`config.mk`:
```
export PLATFORM = ihp-sg13g2
export DESIGN_NAME = apb_rr_master
export DESIGN_NICKNAME = d
export VERILOG_FILES = /design/src/rtl/apb_rr_master.sv
export SDC_FILE = /design/constraint.sdc
export NUM_CORES = 1
export LEC_CHECK = 0
export BUFFER_PORTS_ARGS = -buffer_cell sg13g2_buf_4
export CAP_MARGIN = 20
export CORE_ASPECT_RATIO = 0.9
export CORE_MARGIN = 20
export CORE_UTILIZATION = 40
export CTS_CLUSTER_DIAMETER = 60
export DETAILED_ROUTE_END_ITERATION = 7
export HOLD_SLACK_MARGIN = 0.05
export PLACE_DENSITY_LB_ADDON = 0.05
export SETUP_SLACK_MARGIN = 0.5
export SLEW_MARGIN = 25
export SYNTH_ARGS = -nofsm -noshare
export SYNTH_HDL_FRONTEND = slang
export SYNTH_SLANG_ARGS = --single-unit
```
`constraint.sdc`:
```
create_clock -name PCLK -period 1.2 [get_ports PCLK]
set_clock_uncertainty 0.1 [all_clocks]
set_input_delay 0.06 -clock PCLK [delete_from_list [all_inputs] [get_ports PCLK]]
set_output_delay 0.06 -clock PCLK [all_outputs]
set_load 0.01 [all_outputs]
```
`src/rtl/apb_rr_master.sv`:
```
// apb_rr_master -- round-robin APB master shared by N local requesters.
//
// Each requester holds req[i] with its address, write data and direction
// until it receives a one-cycle done[i]. The block picks one winner per
// IDLE cycle, runs the APB SETUP/ACCESS sequence for it, and returns the
// read data and error status with done.
//
// Optional feature macro: APB_RR_MASTER_TIMEOUT_EN
//   defined   : ACCESS is abandoned after TIMEOUT cycles without PREADY,
//               and done pulses with err=1, rdata=0.
//   undefined : ACCESS waits indefinitely for PREADY, and no counter is built.
//
// Ports:
//   PCLK, PRESETn            clock, asynchronous active-low reset
//   req, req_addr, req_wdata, req_write
//                            per-requester request, packed address/data, dir
//   gnt, done                one-hot grant (SETUP..last ACCESS), one-hot done
//   rdata, err               completion read data / error, valid with done
//   PSEL, PENABLE, PWRITE, PADDR, PWDATA
//                            APB master outputs
//   PRDATA, PREADY, PSLVERR  APB slave responses
module apb_rr_master #(
    parameter int N       = 4,
    parameter int AW      = 32,
    parameter int DW      = 32,
    parameter int TIMEOUT = 16
) (
    input  logic            PCLK,
    input  logic            PRESETn,
    input  logic [N-1:0]    req,
    input  logic [N*AW-1:0] req_addr,
    input  logic [N*DW-1:0] req_wdata,
    input  logic [N-1:0]    req_write,
    output logic [N-1:0]    gnt,
    output logic [N-1:0]    done,
    output logic [DW-1:0]   rdata,
    output logic            err,
    output logic            PSEL,
    output logic            PENABLE,
    output logic            PWRITE,
    output logic [AW-1:0]   PADDR,
    output logic [DW-1:0]   PWDATA,
    input  logic [DW-1:0]   PRDATA,
    input  logic            PREADY,
    input  logic            PSLVERR
);

    localparam int PW = $clog2(N);

    typedef enum logic [1:0] {
        ST_IDLE   = 2'd0,
        ST_SETUP  = 2'd1,
        ST_ACCESS = 2'd2
    } state_e;

    state_e          state_q, state_d;
    logic [PW-1:0]   ptr_q;
    logic [N-1:0]    gnt_q, done_q;
    logic [DW-1:0]   rdata_q, pwdata_q;
    logic [AW-1:0]   paddr_q;
    logic            pwrite_q, err_q;

    logic [N-1:0]    eligible;
    logic            hi_vld, lo_vld, win_vld;
    logic [PW-1:0]   hi_idx, lo_idx, win_idx;
    logic [AW-1:0]   win_addr;
    logic [DW-1:0]   win_wdata;
    logic            win_write;
    logic            grant, xfer_end, timed_out;

    // Round-robin search. The requester just served is masked for the
    // IDLE cycle in which its done is high. The lowest eligible index
    // above the pointer wins; otherwise the lowest one at or below it.
    always_comb begin
        // NOTE: every variable gets a default before any branch, so no
        // path leaves one unassigned and no latch is inferred.
        eligible = req & ~done_q;
        hi_vld   = 1'b0;
        lo_vld   = 1'b0;
        hi_idx   = '0;
        lo_idx   = '0;
        for (int j = N - 1; j >= 0; j--) begin
            if (eligible[j]) begin
                if (j > int'(ptr_q)) begin
                    hi_vld = 1'b1;
                    hi_idx = PW'(j);
                end else begin
                    lo_vld = 1'b1;
                    lo_idx = PW'(j);
                end
            end
        end
        win_vld = hi_vld | lo_vld;
        win_idx = hi_vld ? hi_idx : lo_idx;
    end

    // Select the winner's request fields from the packed buses.
    always_comb begin
        win_addr  = '0;
        win_wdata = '0;
        win_write = 1'b0;
        for (int j = 0; j < N; j++) begin
            if (win_idx == PW'(j)) begin
                win_addr  = req_addr[j*AW +: AW];
                win_wdata = req_wdata[j*DW +: DW];
                win_write = req_write[j];
            end
        end
    end

`ifdef APB_RR_MASTER_TIMEOUT_EN
    localparam int CW = $clog2(TIMEOUT + 1);
    logic [CW-1:0] cnt_q;

    // Counts completed ACCESS cycles without PREADY; it is cleared outside ACCESS.
    always_ff @(posedge PCLK or negedge PRESETn) begin
        if (!PRESETn) begin
            cnt_q <= '0;
        end else if (state_q == ST_ACCESS && !xfer_end) begin
            cnt_q <= cnt_q + 1'b1;
        end else begin
            cnt_q <= '0;
        end
    end

    assign timed_out = (state_q == ST_ACCESS) && !PREADY &&
                       (cnt_q == CW'(TIMEOUT - 1));
`else
    // Without the timeout feature, TIMEOUT has no effect on the logic.
    logic unused_timeout;
    assign unused_timeout = (TIMEOUT > 0);
    assign timed_out      = 1'b0;
`endif

    assign grant    = (state_q == ST_IDLE) && win_vld;
    assign xfer_end = (state_q == ST_ACCESS) && (PREADY || timed_out);

    // State register.
    always_ff @(posedge PCLK or negedge PRESETn) begin
        // NOTE: sequential state uses non-blocking assignments so every
        // register samples the pre-edge values of its neighbours.
        if (!PRESETn) begin
            state_q <= ST_IDLE;
        end else begin
            state_q <= state_d;
        end
    end

    // Next-state logic.
    always_comb begin
        state_d = state_q;
        case (state_q)
            ST_IDLE:   if (win_vld) state_d = ST_SETUP;
            ST_SETUP:  state_d = ST_ACCESS;
            ST_ACCESS: if (xfer_end) state_d = ST_IDLE;
            default:   state_d = ST_IDLE;
        endcase
    end

    // Output logic: APB phase strobes are decoded from the state register.
    always_comb begin
        PSEL    = (state_q != ST_IDLE);
        PENABLE = (state_q == ST_ACCESS);
        PWRITE  = pwrite_q;
        PADDR   = paddr_q;
        PWDATA  = pwdata_q;
        gnt     = gnt_q;
        done    = done_q;
        rdata   = rdata_q;
        err     = err_q;
    end

    // Transfer datapath: the APB address/data are latched at grant and
    // stay untouched until the next grant, so they also hold through IDLE.
    always_ff @(posedge PCLK or negedge PRESETn) begin
        if (!PRESETn) begin
            ptr_q    <= PW'(N - 1);
            gnt_q    <= '0;
            done_q   <= '0;
            rdata_q  <= '0;
            err_q    <= 1'b0;
            paddr_q  <= '0;
            pwdata_q <= '0;
            pwrite_q <= 1'b0;
        end else begin
            done_q <= '0;
            if (grant) begin
                ptr_q    <= win_idx;
                gnt_q    <= N'(1) << win_idx;
                paddr_q  <= win_addr;
                pwdata_q <= win_wdata;
                pwrite_q <= win_write;
            end
            if (xfer_end) begin
                gnt_q  <= '0;
                done_q <= gnt_q;
                if (timed_out) begin
                    err_q   <= 1'b1;
                    rdata_q <= '0;
                end else begin
                    err_q   <= PSLVERR;
                    rdata_q <= pwrite_q ? '0 : PRDATA;
                end
            end
        end
    end

endmodule

```
`ihp-sg13g2_excerpts/config.mk`:
```
# Excerpt of ihp-sg13g2/config.mk
# A value set with ?= is a default, which the design's own settings replace.
export DONT_USE_CELLS += \
sg13g2_lgcp_1 \
sg13g2_sighold \
sg13g2_slgcp_1 \
sg13g2_dfrbp_2
export CORE_MARGIN ?= 17.5
export PLACE_DENSITY ?= 0.65
export MIN_ROUTING_LAYER    ?= Metal2
export MAX_ROUTING_LAYER    ?= Metal5
```
`ihp-sg13g2_excerpts/tech.lef`:
```
# Excerpt of ihp-sg13g2/lef/sg13g2_tech.lef
LAYER Metal2
  TYPE ROUTING ;
  DIRECTION VERTICAL ;
  PITCH 0.48 ;
  WIDTH 0.20 ;
END Metal2
LAYER Metal3
  TYPE ROUTING ;
  DIRECTION HORIZONTAL ;
  PITCH 0.42 ;
  WIDTH 0.20 ;
END Metal3
LAYER Metal4
  TYPE ROUTING ;
  DIRECTION VERTICAL ;
  PITCH 0.48 ;
  WIDTH 0.20 ;
END Metal4
LAYER Metal5
  TYPE ROUTING ;
  DIRECTION HORIZONTAL ;
  PITCH 0.42 ;
  WIDTH 0.20 ;
END Metal5
# Excerpt of ihp-sg13g2/lef/sg13g2_stdcell.lef
SITE CoreSite
  CLASS CORE ;
  SIZE 0.48 BY 3.78 ;
END CoreSite
```
`ihp-sg13g2_excerpts/setRC.tcl`:
```
# Excerpt of ihp-sg13g2/setRC.tcl
# Resistance in kohm and capacitance in pF, per um of wire. Final timing uses extracted values instead.
set_layer_rc -layer Metal2 -resistance 2.53519E-03 -capacitance 1.69121E-04
set_layer_rc -layer Metal3 -resistance 1.54329E-03 -capacitance 1.82832E-04
set_layer_rc -layer Metal4 -resistance 6.31424E-04 -capacitance 1.66454E-04
set_layer_rc -layer Metal5 -resistance 6.84051E-04 -capacitance 8.57431E-05
set_wire_rc -signal -resistance 2.07259E-03 -capacitance 1.73072E-04
set_wire_rc -clock -resistance 2.48603E-03 -capacitance 1.44812E-04
```
`ihp-sg13g2_excerpts/cells.lib`:
```
/* An excerpt, not the whole library; the values are those that the flow read. It holds, for a
   selection of cell families, the type with the most total area after synthesis of the first run.
   Some cells of the worst setup path after layout of the first run are included. Some of that
   path's arcs have their delay table, with only the index points near the path's slews and loads.
   Of an arc's conditions, only those that set its delay on the path are kept. Further tables are
   examples, with their first few index points only. Everything else is left out. */
/* ihp-sg13g2/lib/sg13g2_stdcell_typ_1p20V_25C.lib */
library (sg13g2_stdcell_typ_1p20V_25C) {
  delay_model : table_lookup;
  capacitive_load_unit (1,pf);
  leakage_power_unit : "1pW";
  time_unit : "1ns";
  voltage_unit : "1V";
  nom_temperature : 25;
  nom_voltage : 1.2;
  operating_conditions (sg13g2_stdcell_typ_1p20V_25C) {
    process : 1;
    temperature : 25;
    voltage : 1.2;
  }
  power_lut_template (POWER_7x7ds1) {
    variable_1 : input_transition_time;
    variable_2 : total_output_net_capacitance;
  }
  lu_table_template (TIMING_DELAY_7x7ds1) {
    variable_1 : input_net_transition;
    variable_2 : total_output_net_capacitance;
  }
  power_lut_template (passive_POWER_7x1ds1) {
    variable_1 : input_transition_time;
  }
  cell (sg13g2_buf_1) {
    area : 7.2576;
    pin (X) {
      direction : "output";
      function : "A";
      timing () {
        related_pin : "A";
        timing_sense : positive_unate;
        timing_type : combinational;
        cell_fall (TIMING_DELAY_7x7ds1) {
          index_1 ("0.0186, 0.0966");
          index_2 ("0.001, 0.0234");
          values ( \
            "0.0526983, 0.107891", \
            "0.0854813, 0.142136" \
          );
        }
      }
    }
    pin (A) {
      direction : "input";
      capacitance : 0.00226339;
      rise_capacitance : 0.00229273;
      fall_capacitance : 0.00223405;
    }
  }
  cell (sg13g2_buf_16) {
    area : 45.36;
    cell_leakage_power : 1385.39;
    pin (X) {
      direction : "output";
      function : "A";
    }
    pin (A) {
      direction : "input";
      capacitance : 0.0170499;
      rise_capacitance : 0.0173358;
      fall_capacitance : 0.016764;
    }
  }
  cell (sg13g2_buf_8) {
    area : 23.5872;
    pin (X) {
      direction : "output";
      function : "A";
      timing () {
        related_pin : "A";
        timing_sense : positive_unate;
        timing_type : combinational;
        cell_rise (TIMING_DELAY_7x7ds1) {
          index_1 ("0.0966, 0.174");
          index_2 ("0.001, 0.1872, 0.312");
          values ( \
            "0.0936785, 0.167695, 0.211413", \
            "0.118276, 0.194256, 0.23788" \
          );
        }
      }
    }
    pin (A) {
      direction : "input";
      capacitance : 0.00856578;
      rise_capacitance : 0.00870885;
      fall_capacitance : 0.00842272;
    }
  }
  cell (sg13g2_dfrbpq_1) {
    area : 48.9888;
    cell_leakage_power : 510.516;
    pin (Q) {
      direction : "output";
      function : "IQ";
    }
    pin (CLK) {
      direction : "input";
      capacitance : 0.00276968;
      rise_capacitance : 0.00296935;
      fall_capacitance : 0.00253673;
      internal_power () {
        rise_power (passive_POWER_7x1ds1) {
          index_1 ("0.0186, 0.0966");
          values ( \
            "0.0110468, 0.0106605" \
          );
        }
      }
    }
    pin (D) {
      direction : "input";
      capacitance : 0.00141962;
      rise_capacitance : 0.00140953;
      fall_capacitance : 0.00142972;
    }
    pin (RESET_B) {
      direction : "input";
      capacitance : 0.00508666;
      rise_capacitance : 0.00509659;
      fall_capacitance : 0.00507838;
    }
    ff (IQ,IQN) {
      clear : "RESET_B'";
      clocked_on : "CLK";
      next_state : "D";
    }
  }
  cell (sg13g2_dfrbpq_2) {
    area : 50.8032;
    pin (Q) {
      direction : "output";
      function : "IQ";
      timing () {
        related_pin : "CLK";
        timing_sense : non_unate;
        timing_type : rising_edge;
        cell_fall (TIMING_DELAY_7x7ds1) {
          index_1 ("0.0186, 0.0966");
          index_2 ("0.001, 0.0468, 0.078");
          values ( \
            "0.166796, 0.229169, 0.264228", \
            "0.204373, 0.266674, 0.301771" \
          );
        }
      }
    }
    pin (CLK) {
      direction : "input";
      capacitance : 0.00277906;
      rise_capacitance : 0.00297907;
      fall_capacitance : 0.00254571;
    }
    pin (D) {
      direction : "input";
      capacitance : 0.00142328;
      rise_capacitance : 0.00141333;
      fall_capacitance : 0.00143324;
    }
    pin (RESET_B) {
      direction : "input";
      capacitance : 0.00513072;
      rise_capacitance : 0.00514108;
      fall_capacitance : 0.00512209;
    }
    ff (IQ,IQN) {
      clear : "RESET_B'";
      clocked_on : "CLK";
      next_state : "D";
    }
  }
  cell (sg13g2_inv_4) {
    area : 10.8864;
    pin (Y) {
      direction : "output";
      function : "!(A)";
      timing () {
        related_pin : "A";
        timing_sense : negative_unate;
        timing_type : combinational;
        cell_rise (TIMING_DELAY_7x7ds1) {
          index_1 ("0.0966, 0.174");
          index_2 ("0.001, 0.0936, 0.156");
          values ( \
            "0.031066, 0.126824, 0.17191", \
            "0.0379709, 0.16034, 0.210845" \
          );
        }
      }
    }
    pin (A) {
      direction : "input";
      capacitance : 0.0112211;
      rise_capacitance : 0.0114223;
      fall_capacitance : 0.0110198;
    }
  }
  cell (sg13g2_mux2_1) {
    area : 18.144;
    pin (X) {
      direction : "output";
      function : "(!S*A0)+(S*A1)";
      timing () {
        related_pin : "S";
        timing_sense : negative_unate;
        timing_type : combinational;
        when : "(A0 * !A1)";
        cell_fall (TIMING_DELAY_7x7ds1) {
          index_1 ("0.0966, 0.174");
          index_2 ("0.001, 0.0234, 0.039");
          values ( \
            "0.171992, 0.237997, 0.274246", \
            "0.193266, 0.259153, 0.295551" \
          );
        }
      }
    }
    pin (A0) {
      direction : "input";
      capacitance : 0.00278055;
      rise_capacitance : 0.00282301;
      fall_capacitance : 0.00273808;
    }
    pin (A1) {
      direction : "input";
      capacitance : 0.00288461;
      rise_capacitance : 0.0029269;
      fall_capacitance : 0.00284232;
    }
    pin (S) {
      direction : "input";
      capacitance : 0.00505031;
      rise_capacitance : 0.00509659;
      fall_capacitance : 0.00500403;
    }
  }
  cell (sg13g2_mux4_1) {
    area : 38.1024;
    cell_leakage_power : 464.975;
    pin (X) {
      direction : "output";
      function : "(A0*(!S0*!S1))+(A1*(S0*!S1))+(A2*(!S0*S1))+(A3*(S0*S1))";
      internal_power () {
        related_pin : "S1";
        rise_power (POWER_7x7ds1) {
          index_1 ("0.0186, 0.0966, 0.174");
          index_2 ("0.001, 0.0234, 0.039");
          values ( \
            "0.00743647, 0.00773567, 0.00778137", \
            "0.00772987, 0.00809227, 0.00811607", \
            "0.00800182, 0.00827592, 0.00834792" \
          );
        }
      }
    }
    pin (A0) {
      direction : "input";
      capacitance : 0.0027824;
      rise_capacitance : 0.00282588;
      fall_capacitance : 0.00273892;
    }
    pin (A1) {
      direction : "input";
      capacitance : 0.00275974;
      rise_capacitance : 0.00280055;
      fall_capacitance : 0.00271894;
    }
    pin (A2) {
      direction : "input";
      capacitance : 0.00278105;
      rise_capacitance : 0.0028228;
      fall_capacitance : 0.0027393;
    }
    pin (A3) {
      direction : "input";
      capacitance : 0.00284281;
      rise_capacitance : 0.00288339;
      fall_capacitance : 0.00280222;
    }
    pin (S0) {
      direction : "input";
      capacitance : 0.00824878;
      rise_capacitance : 0.00983066;
      fall_capacitance : 0.0066669;
    }
    pin (S1) {
      direction : "input";
      capacitance : 0.00501805;
      rise_capacitance : 0.0050733;
      fall_capacitance : 0.0049628;
    }
  }
  cell (sg13g2_nand2b_1) {
    area : 9.072;
    cell_leakage_power : 128.618;
    pin (Y) {
      direction : "output";
      function : "!(!A_N*B)";
    }
    pin (A_N) {
      direction : "input";
      capacitance : 0.00224218;
      rise_capacitance : 0.0022721;
      fall_capacitance : 0.00221226;
    }
    pin (B) {
      direction : "input";
      capacitance : 0.00302537;
      rise_capacitance : 0.00314371;
      fall_capacitance : 0.00290704;
    }
  }
  cell (sg13g2_nand2b_2) {
    area : 14.5152;
    pin (Y) {
      direction : "output";
      function : "!(!A_N*B)";
      timing () {
        related_pin : "A_N";
        timing_sense : positive_unate;
        timing_type : combinational;
        cell_fall (TIMING_DELAY_7x7ds1) {
          index_1 ("0.0186, 0.0966");
          index_2 ("0.001, 0.0468");
          values ( \
            "0.0842136, 0.188233", \
            "0.122387, 0.226631" \
          );
        }
      }
    }
    pin (A_N) {
      direction : "input";
      capacitance : 0.00219968;
      rise_capacitance : 0.00223209;
      fall_capacitance : 0.00216728;
    }
    pin (B) {
      direction : "input";
      capacitance : 0.00561566;
      rise_capacitance : 0.00570838;
      fall_capacitance : 0.00552294;
    }
  }
  cell (sg13g2_o21ai_1) {
    area : 9.072;
    cell_leakage_power : 126.64;
    pin (Y) {
      direction : "output";
      function : "!((A1+A2)*B1)";
    }
    pin (A1) {
      direction : "input";
      capacitance : 0.00337155;
      rise_capacitance : 0.00346418;
      fall_capacitance : 0.00327892;
    }
    pin (A2) {
      direction : "input";
      capacitance : 0.0033406;
      rise_capacitance : 0.00352754;
      fall_capacitance : 0.00315366;
    }
    pin (B1) {
      direction : "input";
      capacitance : 0.00320963;
      rise_capacitance : 0.00329962;
      fall_capacitance : 0.00311964;
    }
  }
}
```
; ---- Word level (Yosys, flattened, before mapping)
; Cells that the tools add are included.
; W data, S select, Z words.
[classes]
magnitude_cmp = 3
n_eq_ne = 7
shifts = 1
mux = 46
bitwise = 3
n_reduce_logical = 7
[op_table]
columns = cell, count
row1 = $mux W32, 9
row2 = $mux W2, 16
row3 = $mux W1, 17
row4 = $mux W4, 3
row5 = $eq A2 B2 Y1 const B, 3
row6 = $pmux W2 S3, 1
row7 = $and A4 B4 Y4, 1
row8 = $eq A2 B1 Y1 const B, 2
row9 = $gt A2 B2 Y1 const A, 2
row10 = $logic_not A2 Y1, 2
row11 = $not A4 Y4, 1
row12 = $reduce_bool A2 Y1, 2
row13 = $shl A1 B2 Y4 const A, 1
row14 = $gt A1 B2 Y1 const A, 1
row15 = $logic_and A1 B1 Y1, 2
row16 = $ne A2 B1 Y1 const B, 1
row17 = $ne A2 B2 Y1 const B, 1
row18 = $reduce_and A2 Y1, 1
row19 = $or A1 B1 Y1, 1
[totals]
ff_bits = 110
inputBits = 300
out_inout_bits = 108
word_cells = 76

; ---- Longest topological paths before layout
; Gate-level depths: netlist of the first run.
[depth]
word_depth = 14
depth_mapped = 8
mapped_depth_nobuf = 6

; ---- Worst setup path before layout of the first run
; Ideal clock, no wire load.
[synth_path]
kind = register to register
start = reg done_q[0], in the netlist done[0]
end = reg pwrite_q, in the netlist PWRITE
setup_time_ns = 0.122
arrival_ns = 1.071
t_required_ns = 0.978
path_slack_ns = -0.093
stages_incl_launch_ff = 8
n_path_buf = 2
period_less_slack_ns = 1.293
path_cell_list = dfrbpq_1 -> nand2b_1 -> a221oi_1 -> nand3b_1 -> buf_8 -> buf_16 -> mux4_1 -> mux2_1
[synth_between]
elab_chain_cells = 9
elab_cells_between_ends = 15
classes_between = 3 x eq/ne / 7 x mux / 3 x bitwise / 2 x reduce/logical
[synth_lines]
columns = item, line_no
row1 = start: declaration, 58  ; logic [N-1:0] gnt_q, done_q;
row2 = start signal: assignment, 196  ; done_q <= gnt_q;
row3 = $not A4 Y4 *, 77  ; eligible = req & ~done_q;
row4 = $and A4 B4 Y4 *, 77
row5 = $mux W2, 83  ; if (eligible[j]) begin
row6 = $mux W2, 94  ; win_idx = hi_vld ? hi_idx : lo_idx;
row7 = $logic_not A2 Y1, 103  ; if (win_idx == PW'(j)) begin
row8 = $mux W1 (4 in a row), 103
row9 = end signal: assignment, 192  ; pwrite_q <= win_write;
row10 = end: declaration, 61  ; logic pwrite_q, err_q;
; Every way passes the cells marked *; elsewhere a longest branch is shown, timed or not.
; A chain may end at the register's enable or synchronous reset.

; ---- Worst setup path in the final report of the first run
[layout_path]
start = reg done_q[0], in the netlist done[0]
end = reg pwdata_q[4], in the netlist PWDATA[4]
[layout_between]
elab_chain_cells = 9
elab_cells_between_ends = 15
classes_between = 3 x eq/ne / 7 x mux / 3 x bitwise / 2 x reduce/logical
[layout_lines]
columns = item, line_no
row1 = $not A4 Y4 *, 77
row2 = $and A4 B4 Y4 *, 77
row3 = $mux W2, 83
row4 = $mux W2, 94
row5 = $logic_not A2 Y1, 103
row6 = $mux W32 (4 in a row), 103
row7 = end signal: assignment, 191  ; pwdata_q <= win_wdata;
row8 = end: declaration, 59  ; logic [DW-1:0] rdata_q, pwdata_q;
; Marked as above.

; ---- Use of the excerpt's cells after synthesis of the first run
[synth_cell_usage]
columns = cell_type, count, total_area_um2
row1 = dfrbpq_1, 110, 5388.8
row2 = mux4_1, 65, 2476.7
row3 = mux2_1, 66, 1197.5
row4 = nand2b_1, 40, 362.9
row5 = o21ai_1, 39, 353.8
row6 = buf_16, 7, 317.5
row7 = buf_1, 15, 108.9
row8 = buf_8, 4, 94.3
row9 = nand2b_2, 1, 14.5
row10 = other types (16), 71, 622.3
row11 = all cells, 418, 10937.2

; ---- Cell delays on the worst setup path of the routed design of the first run
; Extracted parasitics: loads include the wires, and delays are computed at the effective capacitance, not at the whole load.
[layout_launch]
kind = register to register
launch_clk_at_ns = 0.3058
[layout_path_arcs]
columns = cell_type, pins, edge_in_out, input_wire_delay_ns, input_slew_ns, fanout, load_pF, arc_delay_ns, t_out_ns
row1 = dfrbpq_2, CLK->Q, rise->fall, 0.0000, 0.0309, 2, 0.0113, 0.1866, 0.4925
row2 = nand2b_2, A_N->Y, fall->fall, 0.0002, 0.0308, 4, 0.0247, 0.1438, 0.6365
row3 = buf_1, A->X, fall->fall, 0.0005, 0.0850, 1, 0.0048, 0.0901, 0.7272
row4 = buf_1, A->X, fall->fall, 0.0000, 0.0266, 1, 0.0056, 0.0675, 0.7947
row5 = buf_2, A->X, fall->fall, 0.0001, 0.0271, 1, 0.0108, 0.0781, 0.8728
row6 = buf_2, A->X, fall->fall, 0.0002, 0.0291, 1, 0.0144, 0.0838, 0.9569
row7 = nand3_1, A->Y, fall->rise, 0.0004, 0.0343, 1, 0.0113, 0.0613, 1.0186
row8 = nand2b_1, B->Y, rise->fall, 0.0003, 0.0696, 2, 0.0246, 0.1602, 1.1791
row9 = inv_4, A->Y, fall->rise, 0.0008, 0.1509, 6, 0.0762, 0.1272, 1.3070
row10 = buf_8, A->X, rise->rise, 0.0023, 0.1147, 8, 0.0780, 0.1290, 1.4384
row11 = buf_1, A->X, rise->rise, 0.0017, 0.0535, 2, 0.0278, 0.1426, 1.5827
row12 = mux2_1, S->X, rise->fall, 0.0006, 0.1195, 1, 0.0147, 0.2184, 1.8018
[layout_capture]
arrival_ns = 1.8021
t_required_ns = 1.2778
path_slack_ns = -0.5243

==> impl_metrics.py, run 1 <==
metrics = {
    "outcome": {
        "status": "finished, violations left",
        "violations": "fanout limit, setup timing",
    },
    "critical_path": {
        "cpLargestDelayFamily": "buffers and inverters",
        "cp_common_cell": "buf_1",
        "cp.buffers_inverters": 7,
        "cp-start-kind": "register",
        "critPathKind": "register to register",
        "crit_fanout": 8,
        "max_stage_delay_ns": 0.22,
        "crit_arrival_ns": 1.80,
        "critPathSlowestCell": "mux2_1",
        "cp-end-kind": "register",
        "crit_chain": "nand2b_2 -> buf_1 -> buf_1 -> buf_2 -> buf_2 -> nand3_1 -> nand2b_1 -> inv_4 -> buf_8 -> buf_1 -> mux2_1",
        "critPathRequiredTime_ns": 1.28,
    },
    "power": {
        "peakVddDrop_mv": 22.7,
        "p_leak_nw": 515,
        "pwr-share-seq_pct": 31.5,
        "intPower_mw": 20.2,
        "power_mw": 28.2,
        "power.share.clock_pct": 12.0,
        "p_sw_share_pct": 28.3,
        "p_per_area_nw_per_um2": 1120,
        "p_switching_mw": 7.99,
        "pwr-share-comb_pct": 56.5,
    },
    "logic_synthesis": {
        "ys.flop_type": "dfrbpq_1",
        "synth_seq_cells": 110,
        "synth_cells": 418,
        "synth_warnings": 1,
        "yosysSeqAreaShare_pct": 49.3,
        "synth_nets": 718,
        "yosys.area.top_type": "dfrbpq_1",
        "synth_cell_type_count": 25,
        "synth.most_common_cell": "dfrbpq_1",
        "synthesis.area_um2": 10900,
        "synthTopCellsByCount": "dfrbpq_1 (110), mux2_1 (66), mux4_1 (65)",
        "syn_area_per_cell_um2": 26.2,
        "synthTopCellsByArea": "dfrbpq_1 (49%), mux4_1 (23%), mux2_1 (11%), nand2b_1 (3.3%), o21ai_1 (3.2%)",
        "synth_top_area_share_pct": 49.3,
    },
    "drt": {
        "dr.first_iter.drc_count": 1119,
        "ant_nets": 0,
        "via_per_inst": 6.81,
        "drc": 0,
        "wl_per_cell_um": 50.8,
        "dr.pass1.iters": 5,
        "num_vias": 8624,
        "wirelength_mm": 64.3,
    },
    "timing": {
        "min_period_over_period_pct": 144,
        "tns_ns": -29.65,
        "timing.fmax_ghz": 0.580,
        "setup_viol": 72,
        "maxSlewViolCount": 0,
        "fanout_violations": 1,
        "fin_crit_ns": 1.72,
        "relSlewSlack_pct": 89.2,
        "worst_slew_pin_slew_ns": 0.270,
        "hold_viol_final": 0,
        "rsz0062_at_grt": "yes",
        "layout_setup_ws_ns": -0.524,
    },
    "global_route": {
        "grt_use_total_pct": 15.9,
        "grt_pass1_wl_mm": 71.3,
        "grt_max_degree": 17,
        "antenna_found_initial": 0,
        "grt_overflow": 0,
        "grt_pass1_vias": 7732,
    },
    "placement": {
        "io_buffer_count": 407,
        "dp.cells": 883,
        "dpl_cell_area_um2": 17400,
        "gp_congestion": 0.692,
        "post-place-ws_ns": -0.342,
        "hpwl_mm": 31.5,
    },
    "flow_run": {
        "drv_cap": 0,
    },
    "clocking": {
        "root_buffer": "buf_8",
        "htreeDepth": 4,
        "clk_latency_ns": 0.31,
        "cts_tree": "built",
        "numCtsBuffers": 17,
        "cts_num_sinks": 110,
        "cts.clk_slew.worst_paths_ns": 0.03,
        "cts_buffer_depth": 2,
    },
    "floorplanning": {
        "start_util_pct": 41.6,
        "core_area_um2": 26300,
        "taps": 0,
        "die_h_um": 197,
        "die_area_um2": 42200,
        "die_x_um": 214,
        "rows": 40,
        "ioPinCount": 408,
    },
    "layout": {
        "stdcell_area_um2": 25300,
        "antenna_cells": 0,
        "layout.cells.non_filler": 1266,
        "multiInputGateArea_um2": 5030,
        "fin_nets": 1554,
        "area_growth_pct": 131,
        "n_fill_cell": 318,
        "drive_gt1_share_pct": 52.8,
        "seq_area_um2": 5580,
    },
    "min_path": {
        "hp-class": "primary input to register",
    },
}
-- layout by cell type (no fill, tap or decap), types with 5 or more instances in the layout --
cell type      Yosys  routed
buf_4              5     306
o21ai_1           39      39
dlygate4sd3_1      0     207
buf_2              5      24
nand3_1            6       6
buf_1             15     154
dfrbpq_2           0     107
nand2_2            0      31
mux4_1            65      65
buf_8              4     147
nand2_1           36       5
buf_16             7      44
nand2b_1          40      37
mux2_1            66      66
-- registers in the layout (all words and copies together), names as in the netlist --
| register | count |
|---|---|
| state_q | 2 |
| rdata | 32 |
| ptr_q | 2 |
| PWDATA | 32 |
| done | 4 |
| gnt | 4 |
| PWRITE | 1 |
| PADDR | 32 |
| err | 1 |
-- stage by stage --
step                util [%]  hold slack (ns)
floorplan                  -           0.0570
global placement        66.4            0.142
detailed placement      66.4            0.149
CTS                     91.6           0.0102
global route            96.2          0.00988
finish                  96.2           0.0393
-- final timing paths --
check	from	end	slack [ns]	cells past startpoint
max reg2reg	done[0]$_DFF_PN0_	PWDATA[4]$_DFFE_PN0P_	-0.52	11
min in group asynchronous	PRESETn	PADDR[29]$_DFFE_PN0P_	0.10	3
max in group asynchronous	PRESETn	rdata[28]$_DFFE_PN0P_	0.54	3
min reg2reg	PADDR[12]$_DFFE_PN0P_	PADDR[12]$_DFFE_PN0P_	0.24	1
min	req_addr[34]	PADDR[2]$_DFFE_PN0P_	0.04	3
max	done[0]$_DFF_PN0_	PWDATA[4]$_DFFE_PN0P_	-0.52	11
-- power by group through the flow --
stage	clock [mW]	sequential, mW	combinational [mW]
2_1_floorplan	0	8.24	5.80
3_3_place_gp	0	8.10	9.66
3_5_place_dp	0	8.12	9.81
4_1_cts	3.22	8.59	13.2
5_1_grt	3.48	8.95	16.4
6_report	3.37	8.89	15.9
-- layer usage --
metal / vias up / routed length (um) / track usage [%]
Metal5: - / 19 / 0
Metal4: 8 / 6820 / 0.969
Metal3: 699 / 24100 / 22.8
Metal2: 4503 / 33300 / 41.9
Metal1: 3414 / - / -
-- layout make-up --
class                           count  share of cell area (%)
Clock buffer                       29                    3.31
Sequential cell                   110                    22.1
Multi-Input combinational cell    269                    19.9
Inverter                            3                  0.0862
Clock inverter                      2                  0.0431
Timing Repair Buffer              853                    54.5
-- what timing repair did --
item,CTS,global route
setup buffers,81,63
pin swaps,11,7
hold endpoints to repair,113,29
hold buffers,200,8
resized for setup,296,60
endpoints found under the setup margin,217,300
-- worst reg2reg max path, stage by stage (launching register included) --
cell,delay [ns]
dfrbpq_2,0.19
nand2b_2,0.14
buf_1,0.09
buf_1,0.07
buf_2,0.08
buf_2,0.08
nand3_1,0.06
nand2b_1,0.16
inv_4,0.13
buf_8,0.13
buf_1,0.14
mux2_1,0.22
-- logic make-up (layout without fill, tap and decap cells) --
logic type | Yosys count | in the layout | synth area share (%)
buffers and inverters | 39 | 887 | 6.01
DFF | 110 | 110 | 49.3
and+or+nand+nor | 95 | 95 | 7.42
muxes | 131 | 131 | 33.6
AOI/OAI and AO/OA | 43 | 43 | 3.72
No activity file was read; power rests on OpenSTA's default activity.
==> inputs of run 2 (changes only) <==
Settings changed: BUFFER_PORTS_ARGS -buffer_cell sg13g2_buf_4 to -buffer_cell sg13g2_buf_2.
==> run 2 against run 1 <==
  * The run still ends with fanout limit, setup timing unresolved
  * Combinational power shrank 19%
  * Routed wire length shrank 29%
  * Global-route usage shrank 2.9 points
  * Via count shrank 20%
  * Sequential power shrank 5.2%
  * Count of clock-buffer cells in the layout grew 1
  * Clock power shrank 4%
  * Die area is the same
  * Total power shrank 13%
  * Critical path depth shrank 1
  * Sequential share of layout area grew 3.2 points
  * Non-clock buffer count shrank 58
==> impl_metrics.py, run 2 (synthesis results as in run 1) <==
metrics = {
    "timing": {
        "relSlewSlack_pct": 90.0,
        "setup_viol": 71,
        "timing.fmax_ghz": 0.658,
        "fin_crit_ns": 1.52,
        "tns_ns": -19.66,
        "worst_slew_pin_slew_ns": 0.251,
        "hold_viol_final": 0,
        "min_period_over_period_pct": 127,
        "rsz0062_at_grt": "yes",
        "maxSlewViolCount": 0,
        "fanout_violations": 1,
        "layout_setup_ws_ns": -0.320,
    },
    "layout": {
        "stdcell_area_um2": 21900,
        "final_common_cell": "buf_2",
        "drive_gt1_share_pct": 50.5,
        "area_growth_pct": 100,
        "fin_nets": 1496,
        "n_fill_cell": 782,
        "layout_common_cells": "buf_2 (358), dlygate4sd3_1 (172), buf_1 (151)",
        "antenna_cells": 0,
        "final_core_util_pct": 83.2,
    },
    "global_route": {
        "antenna_found_initial": 0,
        "grt_use_total_pct": 13.0,
        "grt_pass1_vias": 6994,
        "top_usage_layer": "Metal2",
        "grt_overflow": 0,
        "grt_max_degree": 17,
        "metal4_usage_pct": 0.781,
        "gr-usage-metal2_pct": 34.7,
        "grt_pass1_wl_mm": 59.5,
        "metal3_usage_pct": 18.4,
    },
    "clocking": {
        "cts_buffer_depth": 2,
        "root_buffer": "buf_8",
        "numCtsBuffers": 17,
        "htreeDepth": 4,
        "cts_num_sinks": 110,
        "clk_latency_ns": 0.30,
        "cts_tree": "built",
        "cts.clk_slew.worst_paths_ns": 0.03,
    },
    "critical_path": {
        "cp-start-kind": "register",
        "critPathRequiredTime_ns": 1.27,
        "cp-end-kind": "register",
        "rrSetupSlack_ns": -0.32,
        "r2r-end": "PADDR[24]$_DFFE_PN0P_",
        "crit_fanout": 8,
        "worst_r2r_path_depth": 10,
        "r2r_start": "done[0]$_DFF_PN0_",
        "critPathKind": "register to register",
        "crit_arrival_ns": 1.59,
    },
    "power": {
        "p_leak_nw": 589,
        "p_per_area_nw_per_um2": 1120,
        "peakVddDrop_mv": 12.7,
    },
    "placement": {
        "gp_congestion": 0.685,
        "io_buffer_count": 407,
        "hpwl_mm": 29.3,
        "dpl_cell_area_um2": 15300,
    },
    "floorplanning": {
        "taps": 0,
        "die_x_um": 214,
        "die_area_um2": 42200,
        "die_h_um": 197,
        "ioPinCount": 408,
        "rows": 40,
        "start_util_pct": 41.6,
        "core_area_um2": 26300,
    },
    "outcome": {
        "violations": "fanout limit, setup timing",
        "status": "finished, violations left",
    },
    "min_path": {
        "min_from": "req_addr[3]",
        "hp-class": "primary input to register",
        "min_to": "PADDR[3]$_DFFE_PN0P_",
        "min_path_cells": 3,
    },
    "drt": {
        "dr.first_iter.drc_count": 519,
        "num_vias": 6902,
        "ant_nets": 0,
        "dr.pass1.iters": 5,
        "wl_per_cell_um": 37.9,
        "wirelength_mm": 45.8,
        "via_per_inst": 5.71,
        "drc": 0,
    },
    "flow_run": {
        "drv_cap": 0,
    },
}
run 2: changes by cell type in the layout (fill, tap and decap cells not counted), moves of 5 or more:
cell / previous run / this run
dlygate4sd3_1: 207 / 172
dfrbpq_2: 107 / 74
buf_8: 147 / 105
dfrbpq_1: 3 / 36
nand2_2: 31 / 26
buf_4: 306 / 2
buf_2: 24 / 358
buf_16: 44 / 36
nand2_1: 5 / 10
run 2: worst max-delay path, stage by stage, from the launching register on:
cell and delay (ns):
dfrbpq_2 0.18, nand2b_1 0.11, buf_2 0.11, a22oi_1 0.11
a21o_1 0.13, o21ai_1 0.09, buf_8 0.13, buf_1 0.09
buf_8 0.10, mux4_1 0.11, mux2_1 0.13
run 2: power breakdown:
group	switching (mW)	total, mW	internal, mW
logic	4.28	12.9	8.67
registers	0.826	8.43	7.60
clock network	1.10	3.23	2.12
total	6.21	24.6	18.4
run 2: cell type report:
| class | count | area (um^2) | area share (%) |
|---|---|---|---|
| timing repair buffer | 795 | 10500 | 47.8 |
| sequential | 110 | 5520 | 25.3 |
| multi-input combinational | 269 | 5010 | 22.9 |
| clock buffer | 30 | 844 | 3.86 |
| inverter | 3 | 21.8 | 0.0996 |
| clock inverter | 2 | 10.9 | 0.0498 |
run 2: per-layer routing:
layer / routed length, um / vias up
Metal1: - / 3302
Metal2: 26300 / 3349
Metal3: 17700 / 249
Metal4: 1860 / 2
Metal5: 5 / -
run 2: worst max-delay path by stage:
stage / to / slack [ns] / start
after global placement: PWDATA[25]$_DFFE_PN0P_ / -0.26 / done[3]$_DFF_PN0_
after floorplan: PWRITE$_DFFE_PN0P_ / -0.07 / done[0]$_DFF_PN0_
after global routing: PADDR[7]$_DFFE_PN0P_ / -0.41 / done[0]$_DFF_PN0_
after CTS: PWDATA[20]$_DFFE_PN0P_ / -0.27 / done[0]$_DFF_PN0_
after detailed placement: PWDATA[24]$_DFFE_PN0P_ / -0.29 / done[3]$_DFF_PN0_
final: PADDR[24]$_DFFE_PN0P_ / -0.32 / done[0]$_DFF_PN0_
run 2: what timing repair did:
action / CTS / global route
hold buffers: 167 / 6
endpoints found under the setup margin: 218 / 237
pin swaps: 8 / 5
endpoints found under the hold margin: 108 / 39
setup buffers: 85 / 34
resized for setup: 154 / 79
run 2: stage by stage:
stage	setup slack [ns]	power, mW	hold slack (ns)	cells
6_report	-0.320	24.6	0.0153	1209
5_1_grt	-0.408	25.5	0.00975	1209
4_1_cts	-0.270	23.0	-0.000375	1169
3_5_place_dp	-0.289	17.0	0.146	885
3_3_place_gp	-0.263	16.9	0.145	885
2_1_floorplan	-0.0733	14.0	0.0570	418
